<file path="src/rtl/uart_rx_intr_if.sv">
// CPU-facing read port of the UART receiver: level interrupt request plus head-of-FIFO data.
// Handshake: irr is high while a byte is available and r_data holds it. The CPU takes that
// byte by raising ack. Only the ack rising edge pops one byte, so ack may stay high for any
// length. An ack raised while irr is low is ignored. The next byte, if any, appears the
// cycle after the pop.
interface uart_rx_intr_if;
    logic       irr;
    logic [7:0] r_data;
    logic       ack;

    modport master (output irr, output r_data, input ack);
    modport slave  (input irr, input r_data, output ack);
endinterface

</file>
<file path="src/rtl/uart_rx_intr.sv">
// 8N1 UART receiver with a small byte FIFO that raises irr while data is buffered.
// The FSM runs on the synchronised line only. Every sample is taken at a counter wrap point.
module uart_rx_intr #(
    parameter int CLKS_PER_BIT = 868,
    parameter int DEPTH        = 4
) (
    input  logic           clk,
    input  logic           reset,
    input  logic           rx,
    uart_rx_intr_if.master cpu,
    output logic           overrun,
    output logic           frame_err,
    output logic [2:0]     fsm_state
);
    localparam int CW = $clog2(CLKS_PER_BIT);
    localparam int PW = $clog2(DEPTH);
    localparam int NW = PW + 1;
    localparam logic [CW-1:0] HALF_LAST = CW'(CLKS_PER_BIT / 2 - 1);
    localparam logic [CW-1:0] BIT_LAST  = CW'(CLKS_PER_BIT - 1);
    localparam logic [NW-1:0] FULL      = NW'(DEPTH);

    typedef enum logic [2:0] {
        S_IDLE  = 3'd0,
        S_START = 3'd1,
        S_DATA  = 3'd2,
        S_STOP  = 3'd3,
        S_BREAK = 3'd4
    } state_t;

    logic          rx_meta, rxs;
    state_t        state_q, state_d;
    logic [CW-1:0] cnt_q, cnt_d;
    logic [2:0]    bit_q, bit_d;
    logic [7:0]    shift_q, shift_d;
    logic          push, stop_bad;

    logic [7:0]    mem [DEPTH];
    logic [PW-1:0] wr_ptr, rd_ptr;
    logic [NW-1:0] count;
    logic          ack_q;
    logic          full, pop, accept;

    // Receiver: synchroniser and FSM registers
    always_ff @(posedge clk) begin
        if (reset) begin
            rx_meta <= 1'b1;
            rxs     <= 1'b1;
            state_q <= S_IDLE;
            cnt_q   <= '0;
            bit_q   <= '0;
            shift_q <= '0;
        end else begin
            rx_meta <= rx;
            rxs     <= rx_meta;
            state_q <= state_d;
            cnt_q   <= cnt_d;
            bit_q   <= bit_d;
            shift_q <= shift_d;
        end
    end

    always_comb begin
        state_d  = state_q;
        cnt_d    = cnt_q;
        bit_d    = bit_q;
        shift_d  = shift_q;
        push     = 1'b0;
        stop_bad = 1'b0;
        unique case (state_q)
            S_IDLE: begin
                cnt_d = '0;
                if (!rxs) state_d = S_START;
            end
            S_START: begin
                if (cnt_q == HALF_LAST) begin
                    // Start bit still low at mid-bit: a real frame, not a glitch
                    cnt_d   = '0;
                    bit_d   = '0;
                    state_d = rxs ? S_IDLE : S_DATA;
                end else begin
                    cnt_d = cnt_q + CW'(1);
                end
            end
            S_DATA: begin
                if (cnt_q == BIT_LAST) begin
                    cnt_d   = '0;
                    shift_d = {rxs, shift_q[7:1]};
                    if (bit_q == 3'd7) state_d = S_STOP;
                    else               bit_d   = bit_q + 3'd1;
                end else begin
                    cnt_d = cnt_q + CW'(1);
                end
            end
            S_STOP: begin
                if (cnt_q == BIT_LAST) begin
                    cnt_d = '0;
                    if (rxs) begin
                        push    = 1'b1;
                        state_d = S_IDLE;
                    end else begin
                        stop_bad = 1'b1;
                        state_d  = S_BREAK;
                    end
                end else begin
                    cnt_d = cnt_q + CW'(1);
                end
            end
            S_BREAK: begin
                // A line held low must return high before a new start bit is recognised
                cnt_d = '0;
                if (rxs) state_d = S_IDLE;
            end
            default: state_d = S_IDLE;
        endcase
    end

    assign fsm_state = state_q;

    // FIFO: a pop in the same cycle makes room for a push into a full buffer
    assign full   = (count == FULL);
    assign pop    = cpu.ack & ~ack_q & (count != '0);
    assign accept = push & (~full | pop);

    always_ff @(posedge clk) begin
        if (reset) begin
            wr_ptr    <= '0;
            rd_ptr    <= '0;
            count     <= '0;
            ack_q     <= 1'b0;
            overrun   <= 1'b0;
            frame_err <= 1'b0;
        end else begin
            ack_q <= cpu.ack;
            if (accept) wr_ptr <= wr_ptr + PW'(1);
            if (pop)    rd_ptr <= rd_ptr + PW'(1);
            case ({accept, pop})
                2'b10:   count <= count + NW'(1);
                2'b01:   count <= count - NW'(1);
                default: count <= count;
            endcase
            if (push && !accept) overrun   <= 1'b1;
            if (stop_bad)        frame_err <= 1'b1;
        end
    end

    always_ff @(posedge clk) begin
        if (accept) mem[wr_ptr] <= shift_q;
    end

    assign cpu.irr    = (count != '0);
    assign cpu.r_data = (count != '0) ? mem[rd_ptr] : 8'h00;
endmodule

</file>
<file path="src/flat_wrapper.sv">
// flat-port wrapper written by rule: the top's interface ports become plain ports
module uart_rx_intr_flat 
#(
    parameter int CLKS_PER_BIT = 868,
    parameter int DEPTH        = 4
)
  (clk, reset, rx, overrun, frame_err, fsm_state, cpu_irr, cpu_r_data, cpu_ack);
  uart_rx_intr_if cpu_i ();
  input  logic clk;
  input  logic reset;
  input  logic rx;
  output logic overrun;
  output logic frame_err;
  output logic [2:0] fsm_state;
  output wire logic [$bits(cpu_i.irr)-1:0] cpu_irr;
  output wire logic [$bits(cpu_i.r_data)-1:0] cpu_r_data;
  input wire logic [$bits(cpu_i.ack)-1:0] cpu_ack;
  assign cpu_irr = cpu_i.irr;
  assign cpu_r_data = cpu_i.r_data;
  assign cpu_i.ack = cpu_ack;
  uart_rx_intr #(.CLKS_PER_BIT(CLKS_PER_BIT), .DEPTH(DEPTH)) u_core (.clk(clk), .reset(reset), .rx(rx), .cpu(cpu_i), .overrun(overrun), .frame_err(frame_err), .fsm_state(fsm_state));
endmodule
</file>
<file path="config.mk">
export PLATFORM = ihp-sg13g2
export DESIGN_NAME = uart_rx_intr_flat
export DESIGN_NICKNAME = d
export VERILOG_FILES = /design/src/rtl/uart_rx_intr_if.sv /design/src/rtl/uart_rx_intr.sv /design/src/flat_wrapper.sv
export SDC_FILE = /design/constraint.sdc
export NUM_CORES = 1
export LEC_CHECK = 0
export BUFFER_PORTS_ARGS = -buffer_cell sg13g2_buf_2
export CAP_MARGIN = 20
export CORE_AREA = 20 20 166 169
export CTS_BUF_LIST = sg13g2_buf_4 sg13g2_buf_8 sg13g2_buf_16
export CTS_CLUSTER_DIAMETER = 60
export DETAILED_ROUTE_END_ITERATION = 10
export DIE_AREA = 0 0 186 189
export PLACE_DENSITY = 0.42
export SYNTH_ARGS = -nofsm -noshare
export SYNTH_HDL_FRONTEND = slang
export SYNTH_SLANG_ARGS = --single-unit
</file>
<file path="constraint.sdc">
create_clock -name clk -period 2.73 [get_ports clk]
set_input_delay 0.546 -clock clk [delete_from_list [all_inputs] [get_ports clk]]
set_output_delay 0.546 -clock clk [all_outputs]
set_load 0.005 [all_outputs]
</file>
# ---- After elaboration in Yosys (flattened, before gate mapping)
# Memory sizes are Yosys's and may differ from the RTL's. A register that Yosys moved wholly into a read port is not among the register bits.
# Cells that the tools add are included.
dict set report word_totals {
  regBits 36
  mem_bits_rw 32
  inputBits 4
  out_inout_bits 14
  wordCells 82
  n_memories 1
}
# memory depth width rd rd_ports_with_merged_regs wr line
set mem_list {}
lappend mem_list {u_core.mem 4 8 1 1 1 uart_rx_intr.sv:37} ;# logic [7:0] mem [DEPTH];
dict set report op_classes {
  addsub 6
  n_eq_ne 17
  muxes 28
  bitwise 6
  n_reduce_logical 12
}
# cell n
set op_table {}
lappend op_table {{2-to-1 mux 3 bit} 10}
lappend op_table {{case mux 10 bit (3 select lines)} 1}
lappend op_table {{2-to-1 mux 10 bit} 2}
lappend op_table {{case mux 3 bit (5 select lines)} 1}
lappend op_table {{case mux 3 bit (2 select lines)} 2}
lappend op_table {{adder 10 x 1 -> 10 bit (second input constant)} 1}
lappend op_table {{equality test 10 bit (second input constant)} 1}
lappend op_table {{equality test 10 x 9 -> 1 bit (second input constant)} 1}
lappend op_table {{inequality test 2 x 1 -> 1 bit (second input constant)} 5}
lappend op_table {{equality test 3 bit (second input constant)} 3}
lappend op_table {{2-to-1 mux 1 bit} 8}
lappend op_table {{2-to-1 mux 8 bit} 1}
lappend op_table {{adder 3 x 1 -> 3 bit (second input constant)} 2}
lappend op_table {{equality test 3 x 2 -> 1 bit (second input constant)} 2}
lappend op_table {{2-to-1 mux 2 bit} 3}
lappend op_table {{AND reduction 6 bit} 1}
lappend op_table {{nonzero test 3 bit} 2}
lappend op_table {{adder 2 x 1 -> 2 bit (second input constant)} 2}
lappend op_table {{inequality test 2 bit (second input constant)} 2}
lappend op_table {{AND reduction 4 bit} 1}
lappend op_table {{nonzero test 2 bit} 2}
lappend op_table {{OR reduction 2 bit} 2}
lappend op_table {{bitwise AND 1 bit} 3}
lappend op_table {{equality test 3 x 1 -> 1 bit (second input constant)} 1}
lappend op_table {{9 further kinds} 10}

# ---- Logic depth before layout (Yosys ltp)
# Gate-level depths: netlist (run 1).
dict set report depth {
  depth_word 7
  ltp_mapped 8
  mapped_depth_nobuf 5
}

# ---- Least setup slack after synthesis (run 1)
# Ideal clock, no wire load.
dict set report synth_timing {
  kind {input-to-reg}
  startpoint {in cpu_ack}
  endpoint {mem u_core.mem[0][1]}
  setup_ps 122
  t_arrival_ps 1346
  t_required_ps 2608
  setup_slack_ps 1262
  stages 5
  path_buffers 0
  cell_sequence {nand2b_1 -> nand3_1 -> nand3_1 -> nor3_2 -> mux2_1}
}
dict set report synth_via {
  elab_chain_cells 6
}
# element line
set synth_rtl {}
lappend synth_rtl {{start: declaration} flat_wrapper.sv:17} ;# input wire logic [$bits(cpu_i.ack)-1:0] cpu_ack;
lappend synth_rtl {{bitwise AND 1 bit (2 in series)} uart_rx_intr.sv:121} ;# assign pop = cpu.ack & ~ack_q & (count != '0);
lappend synth_rtl {{OR 1 bit} uart_rx_intr.sv:122} ;# assign accept = push & (~full | pop);
lappend synth_rtl {{bitwise AND 1 bit} uart_rx_intr.sv:122}
lappend synth_rtl {{2-to-1 mux 1 bit} uart_rx_intr.sv:147} ;# if (accept) mem[wr_ptr] <= shift_q;
lappend synth_rtl {{2-to-1 mux 1 bit (implied by the code)} uart_rx_intr.sv:147}
lappend synth_rtl {{end: declaration} uart_rx_intr.sv:37}
# No other way between the ends.

# ---- Worst setup path after layout (run 1)
dict set report layout_timing {
  startpoint {reg u_core.count[0]}
  endpoint {out cpu_r_data[0]}
}
dict set report layout_via {
  elab_chain_cells 2
}
# element line
set layout_rtl {}
lappend layout_rtl {{start: declaration} uart_rx_intr.sv:39} ;# logic [NW-1:0] count;
lappend layout_rtl {{start signal: assignment} uart_rx_intr.sv:137} ;# 2'b10: count <= count + NW'(1);
lappend layout_rtl {{start signal: assignment} uart_rx_intr.sv:138} ;# 2'b01: count <= count - NW'(1);
lappend layout_rtl {{start signal: assignment} uart_rx_intr.sv:139} ;# default: count <= count;
lappend layout_rtl {{nonzero test 3 bit} uart_rx_intr.sv:151} ;# assign cpu.r_data = (count != '0) ? mem[rd_ptr] : 8'h00;
lappend layout_rtl {{2-to-1 mux 8 bit} uart_rx_intr.sv:151}
lappend layout_rtl {{end: declaration} flat_wrapper.sv:16} ;# output wire logic [$bits(cpu_i.r_data)-1:0] cpu_r_data;
# No other way between the ends.

==> impl_metrics.env, run 1 <==
export IMPL_grt_busiest_layer="Metal2"
export IMPL_setup_viol=0
export IMPL_cp_arrival_ps=1420
export IMPL_drc_errors=0
export IMPL_drive_gt1_share_pct=9.83
export IMPL_yosys_warnings=1
export IMPL_grt_setup_unrepaired="false"
export IMPL_ys_ff_latch=70
export IMPL_drv_cap=0
export IMPL_timing_setup_tns_ps=0
export IMPL_status="complete, but fails checks"
export IMPL_grt_use_total_pct=4.08
export IMPL_place_area_um2=6830
export IMPL_cts_htree_levels=4
export IMPL_total_power_mw=3.05
export IMPL_slowest_stage="nor3_1"
export IMPL_endpoint_kind="output pin"
export IMPL_ioPinCount=18
export IMPL_wl_per_cell_um=24.8
export IMPL_seq_area_frac_synth_pct=54.8
export IMPL_fillCellCount=1333
export IMPL_wl_metal2_mm=5.46
export IMPL_grt_pass1_wl_mm=15.7
export IMPL_use_metal3_pct=6.91
export IMPL_cts_sinks=70
export IMPL_row_count=38
export IMPL_io_buffers=17
export IMPL_wl_mm=10.1
export IMPL_gr_total_overflow=0
export IMPL_grt_max_degree=17
export IMPL_violations="fanout limit"
export IMPL_crit_family="simple AND/OR/NAND/NOR gates"
export IMPL_drv_fanout=1
export IMPL_ys_types=32
export IMPL_max_stage_delay_ps=550
export IMPL_yosysMostFrequentCell="dfrbpq_1"
export IMPL_drtIter0Drc=55
export IMPL_cts_buffers=17
export IMPL_ys_top_cells_by_area="dfrbpq_1 (55%), mux2_1 (13%), mux4_1 (4.9%), nor2_1 (3.9%), nor2b_1 (3.6%)"
export IMPL_clk_insertion_delay_late_ps=300
export IMPL_die_h_um=189
export IMPL_wl_metal3_mm=4.59
export IMPL_crit_required_ps=2180
export IMPL_viasPerCell=5.52
export IMPL_wl_metal4_um=42
export IMPL_die_width_um=186
export IMPL_syn_area_per_cell_um2=21.0
export IMPL_vias=2248
export IMPL_antenna_cells=0
export IMPL_synth_top_area_share_pct=54.8
export IMPL_synthCells=298
export IMPL_fin_skew_ps=13.8
export IMPL_firstDrtPassIters=4
export IMPL_ant_nets=0
export IMPL_synth_top_cell_by_area="dfrbpq_1"
export IMPL_metal2_usage_pct=9.66
export IMPL_cts_root_buf="buf_8"
export IMPL_critPathKind="flop to output pin"
export IMPL_clockBufferDepth=2
export IMPL_start_kind="flop"
export IMPL_core_region_area_um2=20900
export IMPL_power_density_nw_per_um2=399
export IMPL_dieArea_um2=35200
export IMPL_hold_viol_final=0
export IMPL_ys_flop_type="dfrbpq_1"
export IMPL_finish_utilization_pct=36.5
export IMPL_tightest_slew_ps=807
export IMPL_worst_path_max_fanout=7
export IMPL_leakagePower_nw=865
export IMPL_fin_nets=403
export IMPL_cts_tree="built"
export IMPL_critPathBufInv=2
export IMPL_area_growth_pct=22.0
export IMPL_postLayoutCellArea_um2=7630
export IMPL_max_freq_mhz=508
export IMPL_synth_cell_area_um2=6250
export IMPL_antenna_found_initial=0
export IMPL_floorplan_initialDensity_pct=29.9
export IMPL_finalCritPeriodShare_pct=72.2
export IMPL_path_clk_slew_ps=30
export IMPL_post_cts_setup_buffers=0
export IMPL_tapCellCount=0
export IMPL_place_gp_congestion=0.475
export IMPL_dpl_hpwl_mm=7.27
export IMPL_ir_drop_v=0.00454
export IMPL_ctsResizeCount=0
export IMPL_maxSlewHeadroom_pct=67.8
export IMPL_netlist_top_cells_count="dfrbpq_1 (70), mux2_1 (46), nor2_1 (34)"
export IMPL_path_cells="nor3_1 -> buf_1 -> nor2b_1 -> buf_2"
export IMPL_hold_path_class="flop to flop"
export IMPL_final_max_slew_viol_count=0
export IMPL_fin_crit_ps=1970
export IMPL_holdBufCountCts=0
export IMPL_grt_pass1_vias=2369
export IMPL_grtUsagemetal4_pct=0
==> cell families (layout without fill, tap and decap cells) <==
logic type,Yosys count,count (layout),share of synthesized area [%]
AND/OR/NAND/NOR,115,115,16.7
flip-flops,70,70,54.8
multiplexers,54,54,18.2
AO/OA/AOI/OAI,24,24,3.86
buffers and inverters,20,60,2.99
XOR/XNOR,14,14,3.25
other,1,70,0.116
==> cells in the final DEF (no fill, tap or decap), types with 8 or more instances in the layout <==
cell	n
dfrbpq_1	70
mux4_1	8
tiehi	70
mux2_1	46
buf_2	17
nor2b_1	25
buf_1	10
buf_16	16
xor2_1	9
nor3_1	10
inv_1	15
nor2_1	34
a21oi_1	10
==> final cells by class <==
class,count,area (µm²),area share (%)
flip-flops and latches,70,3430,44.9
clock inverters,10,54.4,0.713
clock buffers,17,749,9.82
inverters,6,34.5,0.452
tie cells,70,508,6.66
repair buffers,27,227,2.97
multi-input cells,207,2630,34.5
==> metal layers <==
metal | share of wire [%] | up-vias
Metal1 | - | 1242
Metal2 | 54 | 991
Metal5 | 0 | -
Metal4 | 0.42 | 0
Metal3 | 45 | 15
==> sequential cells by signal, summed over array words and instances, names as in the netlist, named ones only <==
| name | count |
|---|---|
| u_core.mem | 32 |
| u_core.cnt_q | 10 |
| u_core.shift_q | 8 |
| u_core.bit_q | 3 |
| u_core.count | 3 |
| u_core.fsm_state | 3 |
| u_core.rd_ptr | 2 |
| u_core.wr_ptr | 2 |
| u_core.ack_q | 1 |
| u_core.frame_err | 1 |
| u_core.overrun | 1 |
| u_core.rx_meta | 1 |
| u_core.rxs | 1 |
==> stage by stage <==
step / hold WS [ps] / std cells / setup WS (ps)
2_1_floorplan: 266 / 367 / 1260
3_3_place_gp: 280 / 380 / 741
3_5_place_dp: 283 / 380 / 798
4_1_cts: 291 / 407 / 610
5_1_grt: 305 / 407 / 493
6_report: 287 / 407 / 760
==> worst reg2reg max path: stages (launching register included) <==
cell      delay, ps
dfrbpq_1        220
nand2b_1        150
nor4_2          260
and2_1          220
nand4_1         690
mux2_1          270
==> power by group <==
part / internal, mW / switching, mW
combinational: 0.172 / 0.125
clock: 0.886 / 0.373
sequential: 1.44 / 0.0465
==> worst paths after layout <==
| path | startpoint | end | slack (ps) | cells past startpoint |
|---|---|---|---|---|
| min | u_core.frame_err$_SDFFE_PP0P_ | u_core.frame_err$_SDFFE_PP0P_ | 290 | 2 |
| max | u_core.count[0]$_SDFFE_PP0P_ | cpu_r_data[0] | 760 | 4 |
| min reg2reg | u_core.frame_err$_SDFFE_PP0P_ | u_core.frame_err$_SDFFE_PP0P_ | 290 | 2 |
| max reg2reg | u_core.cnt_q[4]$_SDFFE_PP0P_ | u_core.mem[2][0]$_DFFE_PP_ | 810 | 5 |
(Power assumes the default switching activity.)
==> inputs of run 2 (changes only) <==
--- a/config.mk
+++ b/config.mk
@@ -12,7 +12,7 @@
 export CTS_CLUSTER_DIAMETER = 60
 export DETAILED_ROUTE_END_ITERATION = 10
 export DIE_AREA = 0 0 186 189
-export PLACE_DENSITY = 0.42
+export PLACE_DENSITY = 0.44
 export SYNTH_ARGS = -nofsm -noshare
 export SYNTH_HDL_FRONTEND = slang
 export SYNTH_SLANG_ARGS = --single-unit
==> constraint.sdc (replaced) <==
create_clock -name clk -period 1.79 [get_ports clk]
set_input_delay 0.358 -clock clk [delete_from_list [all_inputs] [get_ports clk]]
set_output_delay 0.358 -clock clk [all_outputs]
set_load 0.005 [all_outputs]
==> run 2 against run 1 <==
The flow still finishes with violations (fanout limit). Combinational power rose by 55%. Sequential power up 53%. Critical path depth is 1 lower. Setup slack got worse by 610 ps. Critical endpoint is now cpu_r_data[3]. Largest cell class unchanged.
==> impl_metrics.env, run 2 (synthesis results as in run 1) <==
export IMPL_status="complete, but fails checks"
export IMPL_violations="fanout limit"
export IMPL_ctsResizeCount=0
export IMPL_max_freq_mhz=609
export IMPL_cts_buffers=17
export IMPL_place_area_um2=6870
export IMPL_timing_setup_tns_ps=0
export IMPL_antenna_cells=0
export IMPL_cts_htree_levels=4
export IMPL_dpl_hpwl_mm=7.05
export IMPL_crit_family="flip-flops"
export IMPL_top_register="u_core.mem"
export IMPL_finish_utilization_pct=36.7
export IMPL_whs_path_depth=2
export IMPL_final_max_slew_viol_count=0
export IMPL_die_width_um=186
export IMPL_firstDrtPassIters=5
export IMPL_core_region_area_um2=20900
export IMPL_r2r_cells=5
export IMPL_dieArea_um2=35200
export IMPL_max_stage_delay_ps=490
export IMPL_hold_path_class="input pin to flop"
export IMPL_tightest_slew_ps=479
export IMPL_antenna_found_initial=0
export IMPL_clockBufferDepth=2
export IMPL_place_gp_congestion=0.473
export IMPL_io_buffers=17
export IMPL_ir_drop_v=0.00552
export IMPL_crit_required_ps=1430
export IMPL_drc_errors=0
export IMPL_path_clk_slew_ps=30
export IMPL_setup_viol=0
export IMPL_post_cts_setup_buffers=0
export IMPL_min_to="u_core.bit_q[2]$_SDFFE_PP0P_"
export IMPL_drv_cap=0
export IMPL_endpoint_kind="output pin"
export IMPL_cts_tree="built"
export IMPL_ant_nets=0
export IMPL_slowest_stage="dfrbpq_1"
export IMPL_floorplan_initialDensity_pct=29.9
export IMPL_grt_setup_unrepaired="false"
export IMPL_cts_root_buf="buf_8"
export IMPL_hold_start="reset"
export IMPL_fin_skew_ps=12.8
export IMPL_reg_top3="u_core.mem: 32 flops, u_core.cnt_q: 10 flops, u_core.shift_q: 8 flops"
export IMPL_hold_viol_final=0
export IMPL_reg2reg_to="u_core.mem[1][4]$_DFFE_PP_"
export IMPL_vias=2233
export IMPL_fin_crit_ps=1640
export IMPL_leakagePower_nw=865
export IMPL_postLayoutCellArea_um2=7670
export IMPL_r2r_start="u_core.cnt_q[4]$_SDFFE_PP0P_"
export IMPL_gr_total_overflow=0
export IMPL_reg2reg_slack_ps=320
export IMPL_largest_register_ffs=32
export IMPL_drive_gt1_share_pct=10.4
export IMPL_start_kind="flop"
export IMPL_die_h_um=189
export IMPL_finalCritPeriodShare_pct=91.7
export IMPL_worst_path_max_fanout=8
export IMPL_final_cell_mix="dfrbpq_1 (70), tiehi (70), mux2_1 (46), nor2_1 (34), nor2b_1 (25)"
export IMPL_critPathKind="flop to output pin"
export IMPL_ioPinCount=18
export IMPL_fin_nets=408
export IMPL_grt_use_total_pct=4.16
export IMPL_grt_pass1_wl_mm=15.8
export IMPL_row_count=38
export IMPL_clk_insertion_delay_late_ps=300
export IMPL_cts_sinks=70
export IMPL_tapCellCount=0
export IMPL_wl_per_cell_um=24.0
export IMPL_cp_arrival_ps=1280
export IMPL_drtIter0Drc=86
export IMPL_dp_cells=385
export IMPL_path_cells="mux4_1 -> nor2b_1 -> buf_2"
export IMPL_critPathBufInv=1
export IMPL_holdBufCountCts=0
export IMPL_area_growth_pct=22.7
export IMPL_power_density_nw_per_um2=605
export IMPL_layout_cells_non_filler=412
export IMPL_grt_max_degree=17
export IMPL_drv_fanout=1
export IMPL_total_power_mw=4.64
export IMPL_grt_pass1_vias=2442
export IMPL_viasPerCell=5.42
export IMPL_maxSlewHeadroom_pct=80.9
export IMPL_wl_mm=9.88
-- run 2: layout make-up --
type                            count  area [µm²]
Sequential cell                    70        3430
Timing Repair Buffer               32         269
Multi-Input combinational cell    207        2630
Clock inverter                     10        54.4
Tie cell                           70         508
Inverter                            6        34.5
Fill cell                        1324       13200
Clock buffer                       17         749
-- run 2: worst max path at each step --
| stage | cells after the start | end |
|---|---|---|
| 6_report | 3 | cpu_r_data[3] |
| 5_1_grt | 4 | cpu_r_data[7] |
| 4_1_cts | 4 | cpu_r_data[7] |
| 3_5_place_dp | 6 | u_core.mem[1][3]$_DFFE_PP_ |
| 3_3_place_gp | 6 | u_core.mem[1][2]$_DFFE_PP_ |
| 2_1_floorplan | 6 | u_core.mem[0][1]$_DFFE_PP_ |
-- run 2: stage by stage --
step                      worst slack (ps)  hold WS [ps]
after floorplan                        510           266
after global placement                 276           271
after detailed placement               263           275
after CTS                             74.8           194
after global routing                  10.2           163
final                                  148           201
-- run 2: metal layers --
layer	up-vias	wire length, µm	part of all wire [%]	global-route usage, %
Metal3	2	4430	45	6.85
Metal5	-	0	0	0
Metal1	1256	-	-	-
Metal2	975	5410	55	10.1
Metal4	0	29	0.29	0
-- run 2: where the power goes --
group          internal [mW]  total, mW  switching [mW]
Sequential              2.20       2.28          0.0763
Clock                   1.35       1.90           0.552
Combinational          0.271      0.460           0.189
Total                   3.82       4.64           0.817
==> inputs of run 3 (changes only) <==
--- a/config.mk
+++ b/config.mk
@@ -7,11 +7,11 @@
 export LEC_CHECK = 0
 export BUFFER_PORTS_ARGS = -buffer_cell sg13g2_buf_2
 export CAP_MARGIN = 20
-export CORE_AREA = 20 20 166 169
+export CORE_AREA = 20 20 194 145
 export CTS_BUF_LIST = sg13g2_buf_4 sg13g2_buf_8 sg13g2_buf_16
 export CTS_CLUSTER_DIAMETER = 60
 export DETAILED_ROUTE_END_ITERATION = 10
-export DIE_AREA = 0 0 186 189
+export DIE_AREA = 0 0 214 165
 export PLACE_DENSITY = 0.44
 export SYNTH_ARGS = -nofsm -noshare
 export SYNTH_HDL_FRONTEND = slang
==> run 3 against run 2 <==
The run still ends with fanout limit unresolved. Highest routed layer unchanged. Wire length increased by 1.4%. Largest power group unchanged. Largest cell class unchanged. Non-clock buffer count increased by 2. Critical endpoint is now cpu_r_data[7]. Power decreased by 0.18%. Sequential power decreased by 2%. Core utilization decreased by 0.16 points. Critical path depth increased by 1. Worst hold slack improved by 25 ps.
==> impl_metrics.env, run 3 (synthesis results as in run 1) <==
export IMPL_status="complete, but fails checks"
export IMPL_violations="fanout limit"
export IMPL_die_width_um=214
export IMPL_post_cts_setup_buffers=0
export IMPL_critPathKind="flop to output pin"
export IMPL_tightest_slew_ps=341
export IMPL_r2r_cells=6
export IMPL_area_growth_pct=22.9
export IMPL_floorplan_initialDensity_pct=29.8
export IMPL_cts_sinks=70
export IMPL_die_h_um=165
export IMPL_ioPinCount=18
export IMPL_drv_cap=0
export IMPL_drc_errors=0
export IMPL_p_switching_uw=816
export IMPL_fin_nets=410
export IMPL_hold_viol_final=0
export IMPL_gr_total_overflow=0
export IMPL_reg2reg_to="u_core.mem[3][4]$_DFFE_PP_"
export IMPL_whs_path_depth=2
export IMPL_vias=2221
export IMPL_grt_use_total_pct=4.19
export IMPL_endpoint_kind="output pin"
export IMPL_antenna_found_initial=0
export IMPL_path_clk_slew_ps=30
export IMPL_ctsResizeCount=0
export IMPL_place_area_um2=6880
export IMPL_total_power_mw=4.63
export IMPL_wl_metal2_mm=4.70
export IMPL_finish_utilization_pct=36.6
export IMPL_cts_buffers=17
export IMPL_firstDrtPassIters=4
export IMPL_ant_nets=0
export IMPL_cp_arrival_ps=1170
export IMPL_power_density_nw_per_um2=603
export IMPL_min_to="u_core.ack_q$_SDFF_PP0_"
export IMPL_worst_path_max_fanout=8
export IMPL_power_internal_mw=3.82
export IMPL_postLayoutCellArea_um2=7690
export IMPL_clk_insertion_delay_late_ps=300
export IMPL_maxSlewHeadroom_pct=86.4
export IMPL_leakagePower_nw=873
export IMPL_pwr_share_seq_pct=48.2
export IMPL_hold_start="cpu_ack"
export IMPL_wl_metal4_um=66
export IMPL_setup_viol=0
export IMPL_top_register="u_core.mem"
export IMPL_row_count=32
export IMPL_reg2reg_slack_ps=320
export IMPL_r2r_start="u_core.cnt_q[4]$_SDFFE_PP0P_"
export IMPL_start_kind="flop"
export IMPL_crit_required_ps=1430
export IMPL_clockBufferDepth=2
export IMPL_holdBufCountCts=0
export IMPL_max_freq_mhz=654
export IMPL_grt_pass1_vias=2461
export IMPL_drive_gt1_share_pct=10.1
export IMPL_final_cell_mix="dfrbpq_1 (70), tiehi (70), mux2_1 (46), nor2_1 (34), nor2b_1 (25)"
export IMPL_fin_crit_ps=1530
export IMPL_io_buffers=17
export IMPL_dieArea_um2=35300
export IMPL_grt_setup_unrepaired="false"
export IMPL_drtIter0Drc=104
export IMPL_core_region_area_um2=21000
export IMPL_timing_setup_tns_ps=0
export IMPL_p_clk_share_pct=41.2
export IMPL_final_max_slew_viol_count=0
export IMPL_ir_drop_v=0.00604
export IMPL_largest_register_ffs=32
export IMPL_cts_tree="built"
export IMPL_hold_path_class="input pin to flop"
export IMPL_reg_top3="u_core.mem: 32 flops, u_core.cnt_q: 10 flops, u_core.shift_q: 8 flops"
export IMPL_wl_metal3_mm=5.25
export IMPL_finalCritPeriodShare_pct=85.5
export IMPL_swShare_pct=17.6
export IMPL_fin_skew_ps=16.8
export IMPL_wl_mm=10.0
export IMPL_tapCellCount=0
export IMPL_viasPerCell=5.36
export IMPL_grt_pass1_wl_mm=15.9
export IMPL_wl_per_cell_um=24.2
export IMPL_cts_htree_levels=4
export IMPL_dpl_hpwl_mm=7.40
export IMPL_place_gp_congestion=0.464
export IMPL_drv_fanout=1
export IMPL_antenna_cells=0
export IMPL_grt_max_degree=17
export IMPL_cts_root_buf="buf_8"
export IMPL_combPwrFrac_pct=10.6
==> run 3: area by class of cell <==
type / instances / area, µm²
timing repair buffer: 34 / 281
clock inverter: 10 / 54.4
sequential: 70 / 3430
clock buffer: 17 / 749
multi-input combinational: 207 / 2630
fill: 1325 / 13300
tie: 70 / 508
inverter: 6 / 34.5
==> run 3: critical path, cell delays in order (launching register included) <==
cell	delay, ps
dfrbpq_1	210
nor3_1	240
buf_1	260
nor2b_1	80
buf_2	90
==> run 3: layer usage <==
metal	track usage, %	part of all wire [%]
Metal4	0	0.66
Metal3	7.99	52
Metal5	0	0
Metal2	8.81	47
==> run 3: worst max-delay path by stage <==
stage	from	end	depth (start not counted)
floorplan	u_core.fsm_state[1]$_SDFFE_PP0P_	u_core.mem[0][1]$_DFFE_PP_	6
global placement	cpu_ack	u_core.mem[1][1]$_DFFE_PP_	6
detailed placement	cpu_ack	u_core.mem[1][1]$_DFFE_PP_	6
CTS	u_core.count[0]$_SDFFE_PP0P_	cpu_r_data[7]	4
global route	u_core.count[0]$_SDFFE_PP0P_	cpu_r_data[7]	4
finish	u_core.count[0]$_SDFFE_PP0P_	cpu_r_data[7]	4
==> run 3: metrics by stage <==
stage / hold WS, ps / instances / setup WS (ps)
finish: 226 / 414 / 260
global route: 211 / 414 / 116
CTS: 214 / 414 / 204
detailed placement: 281 / 387 / 281
global placement: 280 / 387 / 298
floorplan: 266 / 367 / 510
==> run 3: power by group through the flow <==
stage	clock, mW	combinational [mW]	sequential [mW]
finish	1.91	0.489	2.23
detailed placement	0	0.501	2.25
floorplan	0	0.392	2.24
global route	2.02	0.536	2.24
CTS	1.95	0.501	2.23
global placement	0	0.498	2.25
